<file path="src/rtl/gen_write_sequencer.sv">
// Sequences host pin writes and an 8-step pattern player onto the signal_generator write bus.
// Latency: a host edge reaches gen_addr/gen_data 2 cycles later and gen_wr 3 cycles later; one write per 4 cycles.
// Backpressure: one pending slot per source; a newer request overwrites an unissued one and raises host_ovr/seq_miss.
// Optional: define SEQ_ONESHOT_EN to add seq_oneshot/seq_done (player stops after one pass).
module gen_write_sequencer #(
    parameter int DEPTH  = 8,
    parameter int TICK_W = 16,
    localparam int IDX_W = $clog2(DEPTH)
) (
    input  logic              clk,
    input  logic              rst,
    input  logic              en,
    input  logic              host_wr,
    input  logic [2:0]        host_addr,
    input  logic [4:0]        host_data,
    input  logic              pat_we,
    input  logic [IDX_W-1:0]  pat_idx,
    input  logic [8:0]        pat_entry,
    input  logic              seq_run,
    input  logic [IDX_W-1:0]  seq_len,
    input  logic [TICK_W-1:0] tempo,
    output logic              gen_wr,
    output logic [2:0]        gen_addr,
    output logic [4:0]        gen_data,
    output logic              busy,
    output logic [IDX_W-1:0]  step,
    output logic              host_ovr,
    output logic              seq_miss
`ifdef SEQ_ONESHOT_EN
    ,
    input  logic              seq_oneshot,
    output logic              seq_done
`endif
);

    typedef enum logic [1:0] {B_IDLE, B_SETUP, B_STROBE, B_HOLD} bus_state_e;

    bus_state_e        state_q, state_d;
    logic              host_wr_q;
    logic              hp_v_q, host_ovr_q;
    logic [2:0]        hp_addr_q;
    logic [4:0]        hp_data_q;
    logic [TICK_W-1:0] cnt_q;
    logic [IDX_W-1:0]  step_q;
    logic              sp_v_q, seq_miss_q;
    logic [2:0]        sp_addr_q;
    logic [4:0]        sp_data_q;
    logic [8:0]        ram_q [DEPTH];
    logic [2:0]        gen_addr_q;
    logic [4:0]        gen_data_q;
    logic              done_q;

    logic       host_edge, grant, grant_h, grant_s, tick, step_last, run_ok;
    logic [8:0] rd_entry;

    assign host_edge = host_wr & ~host_wr_q;
    assign grant     = (state_q == B_IDLE) & en & (hp_v_q | sp_v_q);
    assign grant_h   = grant & hp_v_q;
    assign grant_s   = grant & ~hp_v_q;
    assign run_ok    = seq_run & en & ~done_q;
    assign tick      = run_ok & (cnt_q == tempo);
    // step > seq_len can happen when seq_len shrinks at runtime; treat it as the wrap point too
    assign step_last = (step_q >= seq_len);
    assign rd_entry  = ram_q[step_q];

    // Host request capture: edge detect, single pending slot with overwrite flag
    always_ff @(posedge clk or posedge rst) begin
        if (rst) begin
            host_wr_q  <= 1'b0;
            hp_v_q     <= 1'b0;
            hp_addr_q  <= '0;
            hp_data_q  <= '0;
            host_ovr_q <= 1'b0;
        end else begin
            host_wr_q <= host_wr;
            if (host_edge) begin
                hp_v_q    <= 1'b1;
                hp_addr_q <= host_addr;
                hp_data_q <= host_data;
                if (hp_v_q && !grant_h) host_ovr_q <= 1'b1;
            end else if (grant_h) begin
                hp_v_q <= 1'b0;
            end
        end
    end

    // Tempo counter: period tempo+1, cleared whenever the player is stopped
    always_ff @(posedge clk or posedge rst) begin
        if (rst) begin
            cnt_q <= '0;
        end else if (!seq_run) begin
            cnt_q <= '0;
        end else if (run_ok) begin
            cnt_q <= tick ? '0 : cnt_q + TICK_W'(1);
        end
    end

    // Pattern player: load the current entry on a tick and advance the step
    always_ff @(posedge clk or posedge rst) begin
        if (rst) begin
            step_q     <= '0;
            sp_v_q     <= 1'b0;
            sp_addr_q  <= '0;
            sp_data_q  <= '0;
            seq_miss_q <= 1'b0;
        end else if (!seq_run) begin
            step_q <= '0;
            sp_v_q <= 1'b0;
        end else if (tick) begin
            sp_v_q    <= rd_entry[8];
            sp_addr_q <= rd_entry[7:5];
            sp_data_q <= rd_entry[4:0];
            step_q    <= step_last ? '0 : step_q + IDX_W'(1);
            if (sp_v_q && !grant_s) seq_miss_q <= 1'b1;
        end else if (grant_s) begin
            sp_v_q <= 1'b0;
        end
    end

`ifdef SEQ_ONESHOT_EN
    // One-shot completion: latch after the last-step tick, release when the player stops
    always_ff @(posedge clk or posedge rst) begin
        if (rst) begin
            done_q <= 1'b0;
        end else if (!seq_run) begin
            done_q <= 1'b0;
        end else if (tick && seq_oneshot && step_last) begin
            done_q <= 1'b1;
        end
    end
    assign seq_done = done_q;
`else
    assign done_q = 1'b0;
`endif

    // Pattern RAM: a same-cycle tick read sees the pre-write contents
    always_ff @(posedge clk or posedge rst) begin
        if (rst) begin
            for (int i = 0; i < DEPTH; i++) ram_q[i] <= '0;
        end else if (pat_we) begin
            ram_q[pat_idx] <= pat_entry;
        end
    end

    // Bus state register and granted address/data, held until the next grant
    always_ff @(posedge clk or posedge rst) begin
        if (rst) begin
            state_q    <= B_IDLE;
            gen_addr_q <= '0;
            gen_data_q <= '0;
        end else begin
            state_q <= state_d;
            if (grant) begin
                gen_addr_q <= hp_v_q ? hp_addr_q : sp_addr_q;
                gen_data_q <= hp_v_q ? hp_data_q : sp_data_q;
            end
        end
    end

    // Bus next-state: setup, one-cycle strobe, hold, then back to idle
    always_comb begin
        state_d = state_q;
        case (state_q)
            B_IDLE:   if (grant) state_d = B_SETUP;
            B_SETUP:  state_d = B_STROBE;
            B_STROBE: state_d = B_HOLD;
            B_HOLD:   state_d = B_IDLE;
            default:  state_d = B_IDLE;
        endcase
    end

    assign gen_wr   = (state_q == B_STROBE);
    assign busy     = (state_q != B_IDLE);
    assign gen_addr = gen_addr_q;
    assign gen_data = gen_data_q;
    assign step     = step_q;
    assign host_ovr = host_ovr_q;
    assign seq_miss = seq_miss_q;

endmodule

</file>
<file path="config.mk">
export PLATFORM = ihp-sg13g2
export DESIGN_NAME = gen_write_sequencer
export DESIGN_NICKNAME = d
export VERILOG_FILES = /design/src/rtl/gen_write_sequencer.sv
export SDC_FILE = /design/constraint.sdc
export NUM_CORES = 1
export LEC_CHECK = 0
export BUFFER_PORTS_ARGS = -buffer_cell sg13g2_buf_2
export CAP_MARGIN = 20
export CORE_MARGIN = 25
export CORE_UTILIZATION = 56
export CTS_CLUSTER_SIZE = 8
export DETAILED_ROUTE_END_ITERATION = 10
export PLACE_DENSITY = 0.84
export SLEW_MARGIN = 15
export SYNTH_ARGS = -nofsm -noshare
export SYNTH_HDL_FRONTEND = slang
export SYNTH_SLANG_ARGS = --single-unit
export TNS_END_PERCENT = 5
</file>
<file path="constraint.sdc">
create_clock -name clk -period 3.9 [get_ports clk]
set_clock_uncertainty 0.15 [all_clocks]
set_input_delay 1.17 -clock clk [delete_from_list [all_inputs] [get_ports clk]]
set_output_delay 1.17 -clock clk [all_outputs]
set_load 0.02 [all_outputs]
</file>
==> results.py, run 1 <==
metrics = {
    "cts": {
        "numCtsBuffers": 49,
        "clock-sinks": 122,
        "post_cts_resized": 0,
        "clk_latency_ps": 430,
        "cts_tree": "done",
        "clockRootBuffer": "buf_4",
        "clockBufferDepth": 3,
        "h-tree-depth": 5,
        "cts_setup_buffers": 0,
        "postCtsHoldBufs": 0,
        "clk_pin_slew_ps": 40,
    },
    "layout": {
        "final_common_cell": "dfrbpq_1",
        "seqCellArea_um2": 5980,
        "drive_gt1_frac": 0.197,
        "nets": 614,
        "most-common-layout-cells": "dfrbpq_1 (122), mux2_1 (99), buf_2 (59), buf_1 (49), buf_4 (33)",
        "final_area_um2": 12000,
        "multi_input_area_um2": 4140,
        "antenna_cells": 0,
        "num-fill-cells": 782,
        "syn_to_final_growth_pct": 13.0,
    },
    "global_route": {
        "track_usage": 0.0709,
        "grtUsagemetal2": 0.174,
        "grt_pass1_wl_um": 29100,
        "grt_overflow_total": 0,
        "busiest_layer": "Metal2",
        "first_global_vias": 4135,
        "grt_util_metal4": 0,
        "antenna_found_initial": 0,
        "grt.metal3_usage": 0.116,
        "grt_start_max_net_pins": 17,
    },
    "synthesis": {
        "netlist_instances": 450,
        "synth.yosys.seq_area_share": 0.565,
        "yosys.area.top_type": "dfrbpq_1",
        "synth.cell_area_um2": 10600,
        "avgSynthCellArea_um2": 23.5,
        "synth.distinct_cells": 32,
        "synth_warnings": 1,
        "ys_ff_latch": 122,
        "synth.top_cell.area_share": 0.565,
        "synth_nets": 495,
        "yosys-top-cells-area": "dfrbpq_1 (57%), mux2_1 (17%), mux4_1 (6.5%)",
    },
    "critical_path": {
        "end_kind": "register",
        "slowest_stage": "nand4_1",
        "cp.required_ps": 4060,
        "crit_start": "tempo[4]",
        "slowest_delay_ps": 370,
        "crit_family": "simple AND/OR/NAND/NOR gates",
        "r2r_start": "step[0]$_DFFE_PP0P_",
        "crit_arrival_ps": 2500,
        "cp.buffers_inverters": 2,
        "path_class": "in2reg",
        "worstPathCellList": "buf_2 -> xor2_1 -> nor4_1 -> nand4_1 -> nor2_2 -> buf_1 -> mux2_1",
        "worstPathMaxFanout": 8,
        "cp-start-kind": "primary input",
    },
    "run": {
        "cap_violations": 0,
    },
    "outcome": {
        "status": "finished, violations left",
        "violations": "fanout limit",
    },
    "placement": {
        "gp_congestion": 0.508,
        "placed_area_um2": 11100,
        "portBuffers": 59,
        "dp_hpwl_um": 13100,
    },
    "route": {
        "drc": 0,
        "first_pass_iters": 4,
        "drt-wirelength-per-cell_um": 32.1,
        "num_vias": 3828,
        "vias_per_cell": 6.68,
        "drt-initial-drc-count": 249,
        "routed_wl_um": 18400,
        "antenna_left": 0,
    },
    "pwr": {
        "p_seq_frac": 0.599,
        "switching_power_uw": 646,
        "comb_power_share": 0.114,
        "p_leak_nw": 476,
        "internal_power_mw": 2.80,
        "ir_drop_mv": 2.43,
        "power_density_nw_per_um2": 289,
        "p_sw_frac": 0.187,
        "clockPowerShare": 0.287,
    },
    "floorplanning": {
        "start_util": 0.584,
        "coreArea_um2": 18100,
        "dieArea_um2": 35100,
        "die_w_um": 187,
        "taps": 0,
        "die_height_um": 187,
        "rows": 35,
        "pin_count": 60,
    },
    "sta": {
        "setup_viol": 0,
        "hold_ws_ps": 136,
        "fin_tns_setup_ps": 0,
        "worst_pin_slew_ps": 609,
        "finalCritPeriodShare": 0.599,
        "period_needed_ps": 2330,
        "clock.fmax_mhz": 428,
        "hold_viol_final": 0,
        "drv_fanout": 1,
        "slew_viol_final": 0,
        "relSlewSlack": 0.757,
        "rsz0062_at_grt": "no",
    },
    "hold_path": {
        "hp-start": "host_ovr$_DFFE_PP0P_",
        "worstHoldPathType": "reg2reg",
    },
}
per-layer routing:
| layer | wire length, um | vias to the layer above |
|---|---|---|
| Metal1 | - | 1947 |
| Metal2 | 9600 | 1820 |
| Metal3 | 8480 | 61 |
| Metal4 | 296 | 0 |
| Metal5 | 0 | - |
state kept, by name, indices dropped and copies added, names as in the netlist, 2 cells and up:
name       flops
gen_data       5
ram_q         72
gen_addr       3
step           3
sp_addr_q      3
hp_data_q      5
hp_addr_q      3
sp_data_q      5
state_q        2
cnt_q         16
power groups by stage:
stage	combinational (mW)	clock, mW	sequential [mW]
4_1_cts	0.393	0.991	2.07
3_3_place_gp	0.373	0	2.07
6_report	0.392	0.991	2.07
3_5_place_dp	0.384	0	2.08
5_1_grt	0.428	1.06	2.08
2_1_floorplan	0.257	0	2.08
area by class of cell:
class                           count  area share
Sequential cell                   122       0.500
Clock inverter                      6     0.00273
Multi-Input combinational cell    278       0.347
Inverter                           10     0.00455
Timing Repair Buffer              108      0.0745
Clock buffer                       49      0.0716
worst paths after layout:
check	slack, ps	to	cells past startpoint
min in group asynchronous	880	state_q[0]$_DFFE_PP0P_	2
worst max-delay path	1570	sp_addr_q[2]$_DFFE_PP0P_	7
worst min-delay path	140	host_ovr$_DFFE_PP0P_	1
worst min register to register	140	host_ovr$_DFFE_PP0P_	1
worst max register to register	2080	sp_data_q[2]$_DFFE_PP0P_	5
max in group asynchronous	1890	ram_q[34]$_DFFE_PP0P_	6
synth_stat cells, drive strengths merged:
master  instances
dfrbpq        122
mux2           99
buf            40
nor2           26
a21oi          22
xor2           22
mux4           18
and2           12
o21ai          11
inv            10
nand2          10
nand3          10
nor4            8
nand4           6
nor3            6
nor2b           5
xnor2           5
and3            4
nand3b          3
or4             3
a21o            2
and4            2
nand2b          2
or2             2
through the flow:
| step | util | cells | setup slack, ps | power, mW |
|---|---|---|---|---|
| final | 0.660 | 573 | 1570 | 3.45 |
| after global routing | 0.660 | 573 | 1520 | 3.57 |
| after CTS | 0.660 | 573 | 1600 | 3.45 |
| after detailed placement | 0.611 | 518 | 1170 | 2.46 |
| after global placement | 0.611 | 518 | 1180 | 2.44 |
| after floorplan | - | 450 | 283 | 2.34 |
cell families after synthesis:
logic type / count (synthesis) / share of synthesized area
flip-flops: 122 / 0.565
XOR/XNOR: 27 / 0.0371
buffers and inverters: 50 / 0.0432
AO/OA/AOI/OAI: 35 / 0.0307
multiplexers: 117 / 0.235
AND/OR/NAND/NOR: 99 / 0.0892
Power figures use the tool's default switching activity.
==> run 2: changes to the inputs <==
--- a/config.mk
+++ b/config.mk
@@ -5,6 +5,7 @@
 export SDC_FILE = /design/constraint.sdc
 export NUM_CORES = 1
 export LEC_CHECK = 0
+export ABC_AREA = 1
 export BUFFER_PORTS_ARGS = -buffer_cell sg13g2_buf_2
 export CAP_MARGIN = 20
 export CORE_MARGIN = 25
==> constraint.sdc (replaced) <==
create_clock -name clk -period 2.35 [get_ports clk]
set_clock_uncertainty 0.15 [all_clocks]
set_input_delay 0.705 -clock clk [delete_from_list [all_inputs] [get_ports clk]]
set_output_delay 0.705 -clock clk [all_outputs]
set_load 0.02 [all_outputs]
==> run 2 against run 1 <==
Compared with the run above:
- clock power increased by 64%
- wire length increased by 12%
- synthesized area decreased by 1.5%
- non-clock buffer count increased by 8
- worst hold slack improved by 1.1 ps
- the run still ends with fanout limit unresolved
==> results.py, run 2 <==
metrics = {
    "synthesis": {
        "ys_ff_latch": 122,
        "yosys-top-cells-area": "dfrbpq_1 (57%), nand2_1 (9.3%), o21ai_1 (8.5%)",
        "netlist_top_cells_count": "nand2_1 (133), dfrbpq_1 (122), o21ai_1 (98)",
        "synth.yosys.seq_area_share": 0.574,
        "synth_warnings": 1,
        "synth.distinct_cells": 27,
        "yosysMostFrequentCell": "nand2_1",
        "avgSynthCellArea_um2": 16.5,
        "yosys.area.top_type": "dfrbpq_1",
        "ys.flop_type": "dfrbpq_1",
        "netlist_instances": 631,
        "synth_nets": 676,
        "synth.cell_area_um2": 10400,
        "synth.top_cell.area_share": 0.574,
    },
    "cts": {
        "clockRootBuffer": "buf_4",
        "cts_tree": "done",
        "clk_latency_ps": 420,
        "clockBufferDepth": 3,
        "clock-sinks": 122,
        "numCtsBuffers": 49,
        "postCtsHoldBufs": 0,
        "cts_setup_buffers": 0,
        "h-tree-depth": 5,
        "post_cts_resized": 0,
        "clk_pin_slew_ps": 40,
    },
    "layout": {
        "most-common-layout-cells": "nand2_1 (133), dfrbpq_1 (122), o21ai_1 (98), inv_1 (63), buf_2 (61)",
        "antenna_cells": 0,
        "seqCellArea_um2": 5980,
        "largest_reg_flops": 72,
        "drive_gt1_frac": 0.158,
        "syn_to_final_growth_pct": 15.5,
        "multi_input_area_um2": 3900,
        "nets": 813,
        "num-fill-cells": 829,
        "largest-register": "ram_q",
        "reg_top3": "ram_q x72, cnt_q x16",
        "final_common_cell": "nand2_1",
    },
    "run": {
        "cap_violations": 0,
    },
    "critical_path": {
        "cp.buffers_inverters": 2,
        "crit_family": "buffers and inverters",
        "cp-start-kind": "register",
        "path_class": "reg2out",
        "slowest_delay_ps": 280,
        "worstPathCellList": "buf_1 -> buf_2",
        "end_kind": "output pin",
        "cp.required_ps": 1490,
        "crit_arrival_ps": 1080,
        "slowest_stage": "dfrbpq_1",
        "worstPathMaxFanout": 8,
    },
    "route": {
        "drt-wirelength-per-cell_um": 26.7,
        "first_pass_iters": 7,
        "routed_wl_um": 20600,
        "antenna_left": 0,
        "num_vias": 4999,
        "drt-initial-drc-count": 307,
        "drc": 0,
        "vias_per_cell": 6.48,
    },
    "sta": {
        "fin_ws_ps": 417,
        "rsz0062_at_grt": "no",
        "worst_pin_slew_ps": 340,
        "drv_fanout": 1,
        "relSlewSlack": 0.864,
        "fin_tns_setup_ps": 0,
        "setup_viol": 0,
        "hold_viol_final": 0,
        "period_needed_ps": 1930,
        "finalCritPeriodShare": 0.823,
        "clock.fmax_mhz": 517,
        "slew_viol_final": 0,
        "hold_ws_ps": 137,
    },
    "placement": {
        "place_ws_ps": 359,
        "dp_hpwl_um": 15200,
        "portBuffers": 59,
        "gp_congestion": 0.513,
    },
    "pwr": {
        "clockPowerShare": 0.286,
        "p_seq_frac": 0.593,
        "p_sw_frac": 0.203,
        "internal_power_mw": 4.55,
        "comb_power_share": 0.121,
        "switching_power_mw": 1.16,
        "ir_drop_mv": 4.83,
        "total_power_mw": 5.71,
        "power_density_nw_per_um2": 474,
        "p_leak_nw": 448,
    },
    "floorplanning": {
        "taps": 0,
        "pin_count": 60,
        "coreArea_um2": 18000,
        "dieArea_um2": 34700,
        "die_w_um": 186,
        "die_height_um": 186,
        "start_util": 0.580,
        "rows": 35,
    },
    "global_route": {
        "grt_start_max_net_pins": 17,
        "first_global_vias": 5164,
        "grt_pass1_wl_um": 33100,
        "antenna_found_initial": 0,
        "grt_overflow_total": 0,
        "track_usage": 0.0816,
    },
    "outcome": {
        "status": "finished, violations left",
        "violations": "fanout limit",
    },
    "hold_path": {
        "worstHoldPathType": "reg2reg",
    },
}
==> run 2: cell types whose count changed after synthesis, moves of 18 or more <==
cell	previous run	this run
mux4_1	18	0
inv_1	10	58
xor2_1	22	4
mux2_1	99	17
nand2_1	10	133
o21ai_1	11	98
==> run 2: worst paths after layout <==
kind                                             from                     to  slack [ps]  cells after the start
worst min-delay path            ram_q[54]$_DFFE_PP0P_  ram_q[54]$_DFFE_PP0P_         140                      2
worst min register to register  ram_q[54]$_DFFE_PP0P_  ram_q[54]$_DFFE_PP0P_         140                      2
max in group asynchronous                         rst   cnt_q[4]$_DFFE_PP0P_        1120                      4
worst max-delay path              step[0]$_DFFE_PP0P_                step[0]         420                      2
min in group asynchronous                         rst   ram_q[4]$_DFFE_PP0P_         380                      2
worst max register to register   cnt_q[1]$_DFFE_PP0P_  cnt_q[15]$_DFFE_PP0P_         630                      9
==> run 2: cells by family after synthesis <==
logic type | after synthesis | share of synthesized area
mux | 17 | 0.0296
xor+xnor | 11 | 0.0153
buf+inv | 89 | 0.0524
flops | 122 | 0.574
compound gates | 149 | 0.142
simple gates | 243 | 0.187
==> run 2: through the flow <==
step / cells / utilization / area (um^2)
final: 772 / 0.670 / 12000
after global routing: 772 / 0.670 / 12000
after CTS: 772 / 0.670 / 12000
after detailed placement: 717 / 0.620 / 11200
after global placement: 717 / 0.620 / 11200
after floorplan: 631 / - / 10400
==> run 2: tightest hold or removal path, stage by stage (launching register included) <==
cell and delay [ps]:
dfrbpq_1 170, nand2_1 40, o21ai_1 40
==> run 2: cell type report <==
cell class / count / share of cell area
Timing Repair Buffer: 116 / 0.0791
Clock inverter: 6 / 0.00271
Multi-Input combinational cell: 420 / 0.324
Sequential cell: 122 / 0.496
Inverter: 59 / 0.0270
Clock buffer: 49 / 0.0711
==> run 2: power by group through the flow <==
stage / Sequential [mW] / Clock, mW / Combinational, mW
after floorplan: 3.41 / 0 / 0.428
final: 3.39 / 1.63 / 0.690
after CTS: 3.39 / 1.63 / 0.690
after detailed placement: 3.41 / 0 / 0.678
after global placement: 3.40 / 0 / 0.655
after global routing: 3.41 / 1.74 / 0.770
==> run 2: layer usage <==
| metal | vias up | global-route usage | wire length [um] |
|---|---|---|---|
| Metal3 | 167 | 0.135 | 9660 |
| Metal4 | 4 | 0 | 754 |
| Metal1 | 2481 | - | - |
| Metal2 | 2347 | 0.199 | 10200 |
| Metal5 | - | 0 | 16 |
==> run 3: changes to the inputs <==
--- a/config.mk
+++ b/config.mk
@@ -9,10 +9,10 @@
 export BUFFER_PORTS_ARGS = -buffer_cell sg13g2_buf_2
 export CAP_MARGIN = 20
 export CORE_MARGIN = 25
-export CORE_UTILIZATION = 56
+export CORE_UTILIZATION = 53
 export CTS_CLUSTER_SIZE = 8
 export DETAILED_ROUTE_END_ITERATION = 10
-export PLACE_DENSITY = 0.84
+export PLACE_DENSITY = 0.83
 export SLEW_MARGIN = 15
 export SYNTH_ARGS = -nofsm -noshare
 export SYNTH_HDL_FRONTEND = slang
==> constraint.sdc (replaced) <==
create_clock -name clk -period 1.6 [get_ports clk]
set_clock_uncertainty 0.15 [all_clocks]
set_input_delay 0.48 -clock clk [delete_from_list [all_inputs] [get_ports clk]]
set_output_delay 0.48 -clock clk [all_outputs]
set_load 0.02 [all_outputs]
==> run 3 against run 2 <==
Compared with the run above:
- the run still ends with fanout limit unresolved
- final area up 8.0%
- sequential share of layout area down 3.6 points
- register-to-register slack worse by 620 ps
- critical path depth up 9
- highest routed layer is now Metal4
- combinational power up 57%
- worst hold slack worse by 74 ps
- setup slack worse by 410 ps
==> results.py, run 3 (synthesis gave the netlist of run 2 again) <==
metrics = {
    "outcome": {
        "status": "finished, violations left",
        "violations": "fanout limit",
    },
    "floorplanning": {
        "taps": 0,
        "die_height_um": 190,
        "pin_count": 60,
        "start_util": 0.548,
        "dieArea_um2": 36200,
        "rows": 36,
        "die_w_um": 190,
        "coreArea_um2": 19000,
    },
    "layout": {
        "final_area_um2": 13000,
        "most-common-layout-cells": "nand2_1 (133), dfrbpq_1 (119), o21ai_1 (98), buf_2 (74), inv_1 (62)",
        "antenna_cells": 0,
        "drive_gt1_frac": 0.186,
        "final_common_cell": "nand2_1",
        "reg_top3": "ram_q x72, cnt_q x16",
        "final_util": 0.684,
        "syn_to_final_growth_pct": 24.8,
        "largest_reg_flops": 72,
        "largest-register": "ram_q",
        "instances_no_fill": 795,
        "nets": 836,
    },
    "run": {
        "cap_violations": 0,
    },
    "critical_path": {
        "end_kind": "register",
        "cp-start-kind": "register",
        "worstPathMaxFanout": 5,
        "cp.required_ps": 1700,
        "path_class": "reg2reg",
        "rr_worst_depth": 11,
        "crit_arrival_ps": 1690,
    },
    "placement": {
        "dp_hpwl_um": 15800,
        "place_ws_ps": -115,
        "gp_congestion": 0.506,
        "portBuffers": 59,
        "placed_cells_incl_taps": 739,
        "placed_area_um2": 11400,
    },
    "hold_path": {
        "whs_path_depth": 1,
        "worstHoldPathType": "in2reg",
    },
    "route": {
        "drt-wirelength-per-cell_um": 27.6,
        "num_vias": 5196,
        "routed_wl_um": 22000,
        "drt-initial-drc-count": 367,
        "antenna_left": 0,
        "first_pass_iters": 5,
        "drc": 0,
        "vias_per_cell": 6.54,
    },
    "sta": {
        "relSlewSlack": 0.847,
        "setup_viol": 0,
        "hold_ws_ps": 63.1,
        "fin_ws_ps": 5.99,
        "hold_viol_final": 0,
        "period_needed_ps": 1590,
        "slew_viol_final": 0,
        "clock.fmax_mhz": 627,
        "worst_pin_slew_ps": 383,
        "drv_fanout": 1,
        "fin_tns_setup_ps": 0,
        "finalCritPeriodShare": 0.996,
    },
    "pwr": {
        "ir_drop_mv": 13.4,
        "power_density_nw_per_um2": 786,
        "total_power_mw": 10.2,
        "p_leak_nw": 485,
    },
    "global_route": {
        "grt_start_max_net_pins": 17,
        "grt_pass1_wl_um": 34600,
        "first_global_vias": 5222,
        "antenna_found_initial": 0,
        "track_usage": 0.0823,
        "grt_overflow_total": 0,
    },
    "cts": {
        "h-tree-depth": 5,
        "clockRootBuffer": "buf_8",
        "clockBufferDepth": 3,
        "clk_pin_slew_ps": 20,
        "clk_latency_ps": 370,
        "postCtsHoldBufs": 0,
        "cts_tree": "done",
        "numCtsBuffers": 49,
        "clock-sinks": 122,
    },
}
-- run 3: worst paths after layout --
check	slack [ps]	endpoint	from
hold / removal	60	host_wr_q$_DFF_PP0_	host_wr
setup reg to reg	6	cnt_q[14]$_DFFE_PP0P_	cnt_q[1]$_DFFE_PP0P_
max in group asynchronous	590	ram_q[14]$_DFFE_PP0P_	rst
min in group asynchronous	200	cnt_q[4]$_DFFE_PP0P_	rst
setup / recovery	6	cnt_q[14]$_DFFE_PP0P_	cnt_q[1]$_DFFE_PP0P_
hold reg to reg	140	sp_data_q[1]$_DFFE_PP0P_	sp_data_q[1]$_DFFE_PP0P_
-- run 3: power breakdown --
group,internal [mW],total (mW),switching (mW)
Sequential,4.79,5.00,0.209
Combinational,0.454,1.08,0.625
Clock,2.97,4.15,1.18
-- run 3: layer usage --
metal / vias up / wire length (um) / GRT usage
Metal1: 2528 / - / -
Metal2: 2453 / 11600 / 0.215
Metal3: 215 / 9080 / 0.120
Metal4: 0 / 1300 / 0.00466
Metal5: - / 0 / 0
-- run 3: layout make-up --
| type | instances | area (um^2) |
|---|---|---|
| Inverter | 59 | 330 |
| Sequential cell | 122 | 5980 |
| Clock inverter | 6 | 32.7 |
| Timing Repair Buffer | 139 | 1250 |
| Multi-Input combinational cell | 420 | 3900 |
| Fill cell | 835 | 6010 |
| Clock buffer | 49 | 1500 |
-- run 3: worst max-delay path: stages (launching register included) --
cell      delay [ps]
dfrbpq_1         240
nand2_2           80
nor2_2            80
nand3_1          170
nor3_2           130
buf_2            130
nand3_1          130
nor2_1           110
nand2_1          110
nand2_1           60
nand2_1           60
nand2_1           40
-- run 3: timing repair --
item / 4_1_cts / 5_1_grt
cloned: 0 / 0
pin swaps: 0 / 3
setup endpoints to repair: 1 / 5
resized for setup: 5 / 5
setup buffers: 0 / 1
